$ cat src/rtl/arb_pkg.sv
// Shared encodings for the IF/MEM memory port arbiter: FSM states, owner and access width codes.
package arb_pkg;

    typedef enum logic [1:0] {
        IDLE  = 2'd0,
        ISSUE = 2'd1,
        WAIT  = 2'd2,
        DONE  = 2'd3
    } state_e;

    typedef enum logic {
        OWNER_IF  = 1'b0,
        OWNER_MEM = 1'b1
    } owner_e;

    // Same encoding as the pipeline's R_Width/W_Width fields.
    typedef enum logic [1:0] {
        WIDTH_BYTE = 2'b00,
        WIDTH_HALF = 2'b01,
        WIDTH_WORD = 2'b10
    } width_e;

endpackage

$ cat src/rtl/arb_latency_timer.sv
// Loadable down-counter that paces one memory access; done marks the last wait cycle.
module arb_latency_timer #(
    parameter int MEM_LATENCY = 2
) (
    input  logic Clock,
    input  logic Reset,
    input  logic load,
    input  logic dec,
    output logic done
);

    localparam int CNT_W = $clog2(MEM_LATENCY + 1);

    logic [CNT_W-1:0] count;

    // NOTE: state registers use non-blocking assignments so every flop samples pre-edge values.
    always_ff @(posedge Clock or posedge Reset) begin
        if (Reset) begin
            count <= '0;
        end else if (load) begin
            count <= CNT_W'(MEM_LATENCY - 1);
        end else if (dec && count != '0) begin
            count <= count - CNT_W'(1);
        end
    end

    assign done = (count == CNT_W'(1));

endmodule

$ cat src/rtl/memory_port_arbiter.sv
// Arbitrates the single unified memory port between fetch (IF) and data (MEM) requesters.
// Optional ARB_PERF_COUNTERS_EN adds saturating per-requester stall-cycle counters.
module memory_port_arbiter
    import arb_pkg::*;
#(
    parameter int ADDR_W       = 32,
    parameter int DATA_W       = 32,
    parameter int MEM_LATENCY  = 2,
    parameter int STARVE_LIMIT = 4
) (
    input  logic              Clock,
    input  logic              Reset,
    input  logic              IF_Req,
    input  logic [ADDR_W-1:0] IF_Addr,
    output logic [DATA_W-1:0] IF_RData,
    output logic              IF_Ready,
    output logic              IF_Stall,
    input  logic              MEM_Req,
    input  logic              MEM_WE,
    input  logic [1:0]        MEM_Width,
    input  logic [ADDR_W-1:0] MEM_Addr,
    input  logic [DATA_W-1:0] MEM_WData,
    output logic [DATA_W-1:0] MEM_RData,
    output logic              MEM_Ready,
    output logic              MEM_Stall,
`ifdef ARB_PERF_COUNTERS_EN
    output logic [31:0]       IF_WaitCycles,
    output logic [31:0]       MEM_WaitCycles,
`endif
    output logic              Mem_Enable,
    output logic              Mem_WE,
    output logic [1:0]        Mem_Width,
    output logic [ADDR_W-1:0] Mem_Addr,
    output logic [DATA_W-1:0] Mem_WData,
    input  logic [DATA_W-1:0] Mem_RData
);

    localparam int STARVE_W = $clog2(STARVE_LIMIT + 1);

    state_e              state_q, state_d;
    owner_e              owner_q;
    logic [STARVE_W-1:0] starve_q;
    logic [ADDR_W-1:0]   addr_q;
    width_e              width_q;
    logic                we_q;
    logic [DATA_W-1:0]   wdata_q;

    logic arb_point, grant, pick_if;
    logic timer_load, timer_dec, timer_done, capture;

    // Arbitration happens when idle and on the completion cycle, allowing back-to-back grants.
    assign arb_point = (state_q == IDLE) || (state_q == DONE);
    assign grant     = arb_point && (IF_Req || MEM_Req);
    assign pick_if   = IF_Req && (!MEM_Req || starve_q == STARVE_W'(STARVE_LIMIT));

    assign IF_Stall  = IF_Req && !IF_Ready;
    assign MEM_Stall = MEM_Req && !MEM_Ready;

    assign Mem_Addr  = addr_q;
    assign Mem_Width = width_q;
    assign Mem_WE    = we_q;
    assign Mem_WData = wdata_q;

    always_ff @(posedge Clock or posedge Reset) begin
        if (Reset) begin
            state_q <= IDLE;
        end else begin
            state_q <= state_d;
        end
    end

    // NOTE: every always_comb output gets a default first so no path can infer a latch.
    always_comb begin
        state_d = state_q;
        case (state_q)
            IDLE:    if (grant) state_d = ISSUE;
            ISSUE:   state_d = (MEM_LATENCY == 1) ? DONE : WAIT;
            WAIT:    if (timer_done) state_d = DONE;
            DONE:    state_d = grant ? ISSUE : IDLE;
            default: state_d = IDLE;
        endcase
    end

    always_comb begin
        Mem_Enable = 1'b0;
        IF_Ready   = 1'b0;
        MEM_Ready  = 1'b0;
        timer_load = 1'b0;
        timer_dec  = 1'b0;
        capture    = 1'b0;
        case (state_q)
            ISSUE: begin
                Mem_Enable = 1'b1;
                timer_load = 1'b1;
                capture    = (MEM_LATENCY == 1);
            end
            WAIT: begin
                timer_dec = 1'b1;
                capture   = timer_done;
            end
            DONE: begin
                IF_Ready  = (owner_q == OWNER_IF);
                MEM_Ready = (owner_q == OWNER_MEM);
            end
            default: ;
        endcase
    end

    // Latched request fields drive the memory for the whole transaction; later input changes are ignored.
    always_ff @(posedge Clock or posedge Reset) begin
        if (Reset) begin
            owner_q <= OWNER_IF;
            addr_q  <= '0;
            width_q <= WIDTH_BYTE;
            we_q    <= 1'b0;
            wdata_q <= '0;
        end else if (grant) begin
            if (pick_if) begin
                owner_q <= OWNER_IF;
                addr_q  <= IF_Addr;
                width_q <= WIDTH_WORD;
                we_q    <= 1'b0;
                wdata_q <= '0;
            end else begin
                owner_q <= OWNER_MEM;
                addr_q  <= MEM_Addr;
                width_q <= width_e'(MEM_Width);
                we_q    <= MEM_WE;
                wdata_q <= MEM_WData;
            end
        end
    end

    // Counts consecutive losses of a requesting IF; saturates so the forced IF win stays armed.
    always_ff @(posedge Clock or posedge Reset) begin
        if (Reset) begin
            starve_q <= '0;
        end else if (grant) begin
            if (pick_if) begin
                starve_q <= '0;
            end else if (IF_Req && starve_q != STARVE_W'(STARVE_LIMIT)) begin
                starve_q <= starve_q + STARVE_W'(1);
            end
        end
    end

    always_ff @(posedge Clock or posedge Reset) begin
        if (Reset) begin
            IF_RData  <= '0;
            MEM_RData <= '0;
        end else if (capture) begin
            if (owner_q == OWNER_IF) begin
                IF_RData <= Mem_RData;
            end else if (!we_q) begin
                MEM_RData <= Mem_RData;
            end
        end
    end

    arb_latency_timer #(
        .MEM_LATENCY(MEM_LATENCY)
    ) u_timer (
        .Clock(Clock),
        .Reset(Reset),
        .load (timer_load),
        .dec  (timer_dec),
        .done (timer_done)
    );

`ifdef ARB_PERF_COUNTERS_EN
    always_ff @(posedge Clock or posedge Reset) begin
        if (Reset) begin
            IF_WaitCycles  <= '0;
            MEM_WaitCycles <= '0;
        end else begin
            if (IF_Stall && IF_WaitCycles != 32'hFFFF_FFFF) begin
                IF_WaitCycles <= IF_WaitCycles + 32'd1;
            end
            if (MEM_Stall && MEM_WaitCycles != 32'hFFFF_FFFF) begin
                MEM_WaitCycles <= MEM_WaitCycles + 32'd1;
            end
        end
    end
`else
    // Without the counters, the stall outputs are the only visibility into port contention.
`endif

endmodule

$ cat config.mk
export PLATFORM = asap7
export DESIGN_NAME = memory_port_arbiter
export DESIGN_NICKNAME = d
export VERILOG_FILES = /design/src/rtl/arb_pkg.sv /design/src/rtl/arb_latency_timer.sv /design/src/rtl/memory_port_arbiter.sv
export SDC_FILE = /design/constraint.sdc
export NUM_CORES = 1
export LEC_CHECK = 0
export BUFFER_PORTS_ARGS = -buffer_cell BUFx4_ASAP7_75t_R
export CORE_UTILIZATION = 53
export CORNER = TC
export CTS_BUF_LIST = BUFx4_ASAP7_75t_R
export DETAILED_ROUTE_END_ITERATION = 8
export PLACE_DENSITY_LB_ADDON = 0.2
export SYNTH_ARGS = -nofsm -noshare
export SYNTH_HDL_FRONTEND = slang
export SYNTH_SLANG_ARGS = --single-unit
$ cat constraint.sdc
# times in ps, capacitances in fF
create_clock -name Clock -period 460 [get_ports Clock]
set_clock_uncertainty 15 [all_clocks]
set_input_delay 23 -clock Clock [delete_from_list [all_inputs] [get_ports Clock]]
set_output_delay 23 -clock Clock [all_outputs]
set_load 1 [all_outputs]
==> out/qor.yml, run 1 <==
cp_cell_sequence: "XNOR2x2, OAI21x1, BUFx24, AOI21x1, BUFx2, AOI22x1, BUFx2"
cts_tree: "built"
hp-class: "in2reg"
row_count: 49
netlist_area_um2: 95.8
crit_required_ps: 517
crit_slowest_cell: "DFFASRHQNx1"
syn2layout_area_growth_pct: 66.7
cpPeakStageDelay_ps: 82
rrSetupSlack_ps: 17
drc: 0
final_area_um2: 160
crit_family: "buffers and inverters"
synth.most_common_cell: "INVx1"
slew_viol_final: 0
worstMarginPinSlew_ps: 217
cp_num_buf_inv: 3
critPathMaxFanout: 74
slew_headroom: 0.322
cts_resized: 0
io-pin-count: 271
dieArea_um2: 239
synth_common_cells: "INVx1, DFFASRHQNx1, OA21x2, NAND2x1, OR3x1"
rsz0062_at_grt: "false"
fmax_ghz: 2.26
drtIter0Drc: 262
grt_use_total: 0.136
crit_type: "reg2reg"
core_area_um2: 177
antenna_cells: 0
leakage_nw: 118
overflow: 0
synth_top_area_cell: "DFFASRHQNx1"
finalHoldViolCount: 0
worstPathArrival_ps: 500
ys_ff_latch: 139
path_clk_slew_ps: 24
vias_per_cell: 6.35
insertion_delay_ps: 76
port-buffer-count: 270
drt-total-wl_um: 3280
synth.distinct_cells: 32
ys_seq_area_frac: 0.550
postSynthCellCount: 648
avgRoutedWirePerCell_um: 2.14
fin_crit_ps: 443
grt_pass1_vias: 8195
cts_root_buffer: "BUFx4"
cts.htree.levels: 4
crit_top_cell: "BUFx2"
p_per_area_nw_per_um2: 14700
ys_top_cells_by_area: "DFFASRHQNx1, INVx1, OA21x2, AOI22x1, AO22x1"
fin_ws_ps: 17.3
fp.dieW_um: 15.4
synth_flop_cell: "DFFASRHQNx1"
grt_max_degree: 75
run_status: "complete, no violations"
placed_cell_area_um2: 130
clock_sinks: 139
ir_drop_uv: 8940
initial_core_util: 0.541
max-cap-violations: 0
fin_crit_sh: 0.962
start_kind: "flop"
postRouteAntennaNets: 0
pre_cts_ws_ps: 102
setup_tns_ps: 0
drive_gt1_frac: 0.556
setup_violations: 0
ys_async_sr_fraction: 1.00
dp_hpwl_um: 1600
die_h_um: 15.4
num_vias: 9703
drt-pass1-iter-count: 3
synth.avg_cell_area_um2: 0.148
nets: 1552
numCtsBuffers: 17
yosysWarnings: 1
gp_congestion: 0.572
ctsLongestPathBuffers: 2
yosysTopAreaCellShare: 0.550
grt_pass1_wl_um: 4160
end_kind: "flop"
==> per-stage QoR <==
stage	total power, W	utilization	cells	hold slack [ps]
after floorplan	0.00139	-	786	13.7
after global placement	0.00176	0.733	1126	38.8
after detailed placement	0.00177	0.733	1126	39.0
after CTS	0.00217	0.845	1390	-39.5
after global routing	0.00241	0.902	1528	0.667
final	0.00235	0.902	1528	4.86
==> cell families (layout without fill, tap and decap cells) <==
logic type / after synthesis / in the layout / synth area share
compound gates: 173 / 173 / 0.215
xor+xnor: 2 / 2 / 0.00335
fa+ha+maj: 1 / 1 / 0.00137
buf+inv: 217 / 861 / 0.122
flops: 139 / 139 / 0.550
other cells: 1 / 139 / 0.000456
simple gates: 115 / 115 / 0.107
==> timing repair <==
action / CTS / global route
endpoints found under the hold margin: 202 / 126
hold buffers: 232 / 138
setup buffers: 0 / 0
==> state kept, by name (all words and copies together) (netlist names) <==
signal and flops:
Mem_WE 1, starve_q 3, state_q 2, owner_q 1
u_timer.count 2, Mem_Width 2, Mem_WData 32, IF_RData 32
MEM_RData 32, Mem_Addr 32
==> report_power, final <==
group | switching (W) | leakage (nW) | total [W] | internal (W)
registers | 0.000112 | 25.0 | 0.000736 | 0.000624
clock network | 0.000140 | 3.39 | 0.000228 | 0.0000881
logic | 0.000590 | 89.9 | 0.00138 | 0.000791
==> path summary, 6_finish.rpt <==
path | cells past startpoint | to | start
worst min register to register | 2 | u_timer.count[1] | u_timer.count[1]
worst max-delay path | 7 | Mem_Addr[1] | state_q[1]
max in group asynchronous | 6 | IF_RData[5] | Reset
worst min-delay path | 4 | starve_q[1] | IF_Req
worst max register to register | 7 | Mem_Addr[1] | state_q[1]
min in group asynchronous | 5 | Mem_WData[31] | Reset
==> cell type report <==
cell class / instances / area (um^2)
repair buffers: 650 / 55.9
clock inverters: 12 / 0.919
flip-flops and latches: 139 / 52.7
well taps: 98 / 2.86
multi-input cells: 291 / 31.4
fillers: 551 / 17.4
clock buffers: 20 / 2.04
inverters: 179 / 7.89
tie cells: 139 / 6.08
==> layer usage <==
layer	global-route usage	vias to the layer above	part of all wire	wire, um
M7	0	-	0	0
M6	0	0	0	0
M5	0.0496	0	0.057	186
M4	0.0735	204	0.14	457
M3	0.278	1031	0.52	1700
M2	0.268	5039	0.28	933
M1	-	3429	-	-
==> worst register-to-register path: stages, from the launching register on <==
cell and delay [ps]:
DFFASRHQNx1 82, XNOR2x2 47, OAI21x1 79, BUFx24 76, AOI21x1 74, BUFx2 27
AOI22x1 11, BUFx2 28
==> cells in the final DEF (no fill, tap or decap), types with 2 or more instances in the layout <==
cell type / count
OA21x2: 65
AO21x1: 5
AND2x2: 2
OR3x1: 34
DFFASRHQNx1: 139
NAND2x1: 36
INVx5: 3
AND5x1: 2
INVx1: 177
AND3x1: 3
INVx3: 6
AOI22x1: 33
OR2x2: 32
AO22x2: 5
AOI21x1: 32
BUFx2: 370
BUFx3: 7
INVx2: 4
BUFx4: 290
NOR2x1: 2
AO22x1: 30
TIEHIx1: 139
Power figures use the tool's default switching activity.
==> inputs of run 2 (changes only) <==
--- a/config.mk
+++ b/config.mk
@@ -6,7 +6,7 @@
 export NUM_CORES = 1
 export LEC_CHECK = 0
 export BUFFER_PORTS_ARGS = -buffer_cell BUFx4_ASAP7_75t_R
-export CORE_UTILIZATION = 53
+export CORE_UTILIZATION = 40
 export CORNER = TC
 export CTS_BUF_LIST = BUFx4_ASAP7_75t_R
 export DETAILED_ROUTE_END_ITERATION = 8
==> constraint.sdc (replaced) <==
# times in ps, capacitances in fF
create_clock -name Clock -period 460 [get_ports Clock]
set_clock_uncertainty 15 [all_clocks]
set_input_delay 46 -clock Clock [delete_from_list [all_inputs] [get_ports Clock]]
set_output_delay 46 -clock Clock [all_outputs]
set_load 1 [all_outputs]
==> out/qor.yml, run 2 (same netlist as run 1, synthesis figures left out) <==
dp_hpwl_um: 1630  # +1.4%
drt-pass1-iter-count: 4  # +1
numCtsBuffers: 17  # unchanged
fillers: 1228  # +120%
grt_pass1_wl_um: 3830  # -8.0%
mostFrequentLayoutCells: "BUFx4, BUFx2, INVx1"
end_kind: "flop"
leakage_nw: 108  # -8.8%
worstPathArrival_ps: 415  # -85 ps
critPathMaxFanout: 68  # -8.1%
finalHoldViolCount: 0  # unchanged
cpPeakStageDelay_ps: 81  # -2 ps
cts.htree.levels: 4  # unchanged
max-cap-violations: 0  # unchanged
crit_slowest_cell: "DFFASRHQNx1"
fp.dieW_um: 17.5  # +13%
pre_cts_ws_ps: 125  # +23.3 ps
slew_headroom: 0.307  # -0.0148
dp_cells: 1141  # +1.3%
core_area_um2: 238  # +34%
setup_tns_ps: 0  # unchanged
drt-total-wl_um: 2380  # -27%
drive_gt1_frac: 0.508  # -0.0478
crit_required_ps: 503  # -15 ps
crit_family: "buffers and inverters"
clock_sinks: 139  # unchanged
worstMarginPinSlew_ps: 222  # +4.74 ps
row_count: 57  # +16%
cts_setup_buffers: 0  # unchanged
cts_resized: 0  # unchanged
overflow: 0  # unchanged
syn2layout_area_growth_pct: 57.2
port-buffer-count: 270  # unchanged
vias_per_cell: 5.80  # -8.6%
layoutNonFillerInstCount: 1405  # -8.0%
initial_core_util: 0.403  # -0.138
p_per_area_nw_per_um2: 13900  # -5.1%
hp-class: "in2reg"
cp_cell_sequence: "XNOR2x2, OAI21x1, BUFx6f, AOI21x1, AOI22x1, BUFx2"
reg2reg_depth: 6  # -1
insertion_delay_ps: 75  # about the same
fin_crit_ps: 372  # -70.7 ps
slew_viol_final: 0  # unchanged
fin_util: 0.634  # -0.268
dr_wl_m4_um: 296  # -35%
path_clk_slew_ps: 28  # +4 ps
final_common_cell: "BUFx4"
cp_num_buf_inv: 2  # -1
postRouteAntennaNets: 0  # unchanged
worst_hold_slack_ps: 10.4  # +5.54 ps
dieArea_um2: 306  # +28%
fin_crit_sh: 0.809  # -0.154
drt-m2-wl_um: 842  # -9.8%
crit_type: "reg2reg"
drc: 0  # unchanged
crit_cells: 6  # -1
run_status: "complete, no violations"
num_vias: 8153  # -16%
start_kind: "flop"
avgRoutedWirePerCell_um: 1.69  # -21%
die_h_um: 17.5  # +13%
drtIter0Drc: 155  # -41%
gp_congestion: 0.543  # -5.1%
fin_ws_ps: 88.0  # +70.7 ps
grt_pass1_vias: 7957  # -2.9%
cts_root_buffer: "BUFx4"
wl_m3_um: 1120  # -34%
hold_depth: 5  # +1
grt_max_degree: 78  # +4.0%
setup_violations: 0  # unchanged
antenna_cells: 0  # unchanged
io-pin-count: 271  # unchanged
ctsLongestPathBuffers: 2  # unchanged
nets: 1413  # -9.0%
rsz0062_at_grt: "false"
grt_use_total: 0.0961  # -0.0400
ir_drop_uv: 4940  # -45%
fmax_ghz: 2.69  # +19%
cts_tree: "built"
regArea_um2: 52.7  # unchanged
multiInputGateArea_um2: 31.4  # unchanged
-- run 2: cell count changes in the layout (fill, tap and decap cells not counted), moves of 2 or more --
cell          change
BUFx2           -138
INVx3             -3
CKINVDCx5p33      +3
INVx4             +2
BUFx3             -2
BUFx4             -3
BUFx6f            +2
-- run 2: layout make-up --
type                       count  area share
sequential                   139       0.350
timing repair buffer         511       0.302
multi-input combinational    291       0.208
inverter                     179      0.0523
tie                          139      0.0403
tap                          114      0.0221
clock inverter                15      0.0135
clock buffer                  17      0.0115
-- run 2: worst paths after layout --
kind	start	endpoint	slack, ps
worst max-delay path	state_q[1]	Mem_Addr[6]	88
worst min-delay path	MEM_Addr[20]	Mem_Addr[20]	10
worst max register to register	state_q[1]	Mem_Addr[6]	88
worst min register to register	Mem_Width[1]	Mem_Width[1]	44
max in group asynchronous	Reset	MEM_RData[3]	268
min in group asynchronous	Reset	MEM_RData[19]	13
-- run 2: layer usage --
metal	share of wire	track usage
M5	0.048	0.0311
M6	0	0
M4	0.12	0.0525
M3	0.47	0.189
M2	0.35	0.202
M7	0	0
-- run 2: stage by stage --
| step | area (um^2) | total power [W] |
|---|---|---|
| 2_1_floorplan | 102 | 0.00139 |
| 3_3_place_gp | 130 | 0.00176 |
| 3_5_place_dp | 130 | 0.00177 |
| 4_1_cts | 151 | 0.00210 |
| 5_1_grt | 151 | 0.00218 |
| 6_report | 151 | 0.00210 |
-- run 2: worst register-to-register path, stage by stage, from the launching register on --
cell         delay, ps
DFFASRHQNx1         81
XNOR2x2             54
OAI21x1             21
BUFx6f              60
AOI21x1             77
AOI22x1             20
BUFx2               27
-- run 2: where the power goes --
part           switching, W  total [W]  leakage, nW  internal, W
clock network      0.000152   0.000236         3.73    0.0000842
registers         0.0000996   0.000723         25.0     0.000624
logic              0.000493    0.00114         79.2     0.000645
total              0.000745    0.00210          108      0.00135
-- run 2: what timing repair did --
item	4_1_cts	5_1_grt
setup endpoints to repair	0	0
endpoints found under the hold margin	179	2
hold buffers	231	1
==> inputs of run 3 (changes only) <==
==> constraint.sdc (replaced) <==
# times in ps, capacitances in fF
create_clock -name Clock -period 350 [get_ports Clock]
set_clock_uncertainty 15 [all_clocks]
set_input_delay 35 -clock Clock [delete_from_list [all_inputs] [get_ports Clock]]
set_output_delay 35 -clock Clock [all_outputs]
set_load 1 [all_outputs]
==> out/qor.yml, run 3 (same netlist as run 1, synthesis figures left out) <==
layoutNonFillerInstCount: 1493  # +6.3%
endpoint: "Mem_Addr[14]"
cts_root_buffer: "BUFx4"
finalHoldViolCount: 0  # unchanged
grt_pass1_wl_um: 3850  # +0.47%
final_common_cell: "BUFx2"
drt-pass1-iter-count: 3  # -1
port-buffer-count: 270  # unchanged
crit_type: "reg2reg"
rrSetupSlack_ps: 14  # -74 ps
p_clk_frac: 0.110  # -0.003
gp_congestion: 0.547  # +0.76%
swShare: 0.354  # -0.00116
worstPathArrival_ps: 380  # -34 ps
rsz0062_at_grt: "false"
drtIter0Drc: 91  # -41%
reg2reg_depth: 6  # unchanged
hp-class: "in2reg"
power_w: 0.00284  # +35%
antenna_cells: 0  # unchanged
end_kind: "flop"
numCtsBuffers: 17  # unchanged
start_kind: "flop"
clock_sinks: 139  # unchanged
p_per_area_nw_per_um2: 18000  # +30%
fmax_ghz: 2.97  # +11%
nets: 1501  # +6.2%
grt_max_degree: 65  # -17%
drt-total-wl_um: 2520  # +6.1%
ir_drop_uv: 7970  # +61%
fin_crit_sh: 0.961  # +0.153
r2r-end: "Mem_Addr[14]"
critPathMaxFanout: 40  # -41%
grt_use_total: 0.0969  # +0.000831
setup_violations: 0  # unchanged
p_int_w: 0.00183  # +36%
switchingPower_w: 0.00100  # +35%
grt_pass1_vias: 7941  # -0.20%
slew_headroom: 0.512  # +0.205
drive_gt1_frac: 0.540  # +0.0314
leakage_nw: 115  # +6.2%
initial_core_util: 0.403  # unchanged
io-pin-count: 271  # unchanged
ctsLongestPathBuffers: 2  # unchanged
hold_depth: 4  # -1
row_count: 57  # unchanged
die_h_um: 17.5  # unchanged
cts_tree: "built"
dp_hpwl_um: 1630  # about the same
slew_viol_final: 0  # unchanged
dp_cells: 1144  # +0.26%
wl_m3_um: 1240  # +10%
crit_path_start: "state_q[1]"
path_clk_slew_ps: 26  # -2 ps
vias_per_cell: 5.78  # -0.35%
dr_wl_m4_um: 322  # +8.8%
core_area_um2: 238  # unchanged
cts_resized: 0  # unchanged
fin_crit_ps: 336  # -35.6 ps
crit_required_ps: 394  # -109 ps
fin_ws_ps: 13.6  # -74.4 ps
postRouteAntennaNets: 0  # unchanged
insertion_delay_ps: 78  # +2 ps
worstMarginPinSlew_ps: 156  # -65.7 ps
p_comb_frac: 0.555  # +0.012
dieArea_um2: 306  # unchanged
run_status: "complete, no violations"
max-cap-violations: 0  # unchanged
drt-m2-wl_um: 855  # +1.5%
cts_setup_buffers: 0  # unchanged
avgRoutedWirePerCell_um: 1.69  # -0.16%
num_vias: 8633  # +5.9%
fillers: 1223  # -0.41%
fp.dieW_um: 17.5  # unchanged
syn2layout_area_growth_pct: 64.1
drc: 0  # unchanged
pre_cts_ws_ps: 45.3  # -79.7 ps
cts.htree.levels: 4  # unchanged
seqPwrFrac: 0.335  # -0.010
r2r_start: "state_q[1]"
mostFrequentLayoutCells: "BUFx2, BUFx4, INVx1"
setup_tns_ps: 0  # unchanged
overflow: 0  # unchanged
-- run 3: critical path, cell delays in order (launching register included) --
cell and delay (ps):
DFFASRHQNx1 80, XNOR2x2 54, OAI21x1 27, BUFx6f 54
AOI21x1 25, AOI22x1 18, BUFx2 24
-- run 3: worst min-delay path by stage --
| stage | startpoint | endpoint | slack (ps) |
|---|---|---|---|
| 2_1_floorplan | MEM_Width[1] | Mem_Width[1] | 26 |
| 3_3_place_gp | Mem_Addr[29] | Mem_Addr[29] | 42 |
| 3_5_place_dp | Mem_Addr[24] | Mem_Addr[24] | 42 |
| 4_1_cts | Mem_RData[22] | IF_RData[22] | -29 |
| 5_1_grt | MEM_WE | Mem_WE | 0.05 |
| 6_report | IF_Req | starve_q[0] | 1 |
-- run 3: power groups by stage --
stage               Clock (W)  Sequential [W]  Combinational [W]
floorplan                   0        0.000950           0.000878
global placement            0        0.000962            0.00135
detailed placement          0        0.000963            0.00136
CTS                  0.000318        0.000950            0.00154
global route         0.000330        0.000964            0.00165
finish               0.000313        0.000951            0.00157
-- run 3: per-stage QoR --
stage                      util  cell area, um^2  hold slack, ps
after detailed placement  0.549              130            42.0
final                     0.662              157            1.43
after floorplan               -              102            25.7
after CTS                 0.637              151           -29.3
after global routing      0.662              157          0.0493
after global placement    0.549              130            41.9
-- run 3: what timing repair did --
action	CTS	global route
hold buffers	236	81
endpoints found under the hold margin	190	119
setup endpoints to repair	0	0
-- run 3: area by class of cell --
cell class              count  area, um^2  area share
flip-flops and latches    139        52.7       0.335
multi-input cells         291        31.4       0.199
clock buffers              18        1.84      0.0117
clock inverters            14        1.98      0.0126
tie cells                 139        6.08      0.0387
repair buffers            599        52.1       0.331
well taps                 114        3.32      0.0211
inverters                 179        7.89      0.0501
-- run 3: per-layer routing --
| layer | track usage | vias up | share of wire |
|---|---|---|---|
| M2 | 0.206 | 4599 | 0.34 |
| M3 | 0.193 | 565 | 0.49 |
| M7 | 0 | - | 0 |
| M5 | 0.0295 | 0 | 0.042 |
| M4 | 0.0489 | 142 | 0.13 |
| M1 | - | 3327 | - |
| M6 | 0 | 0 | 0 |
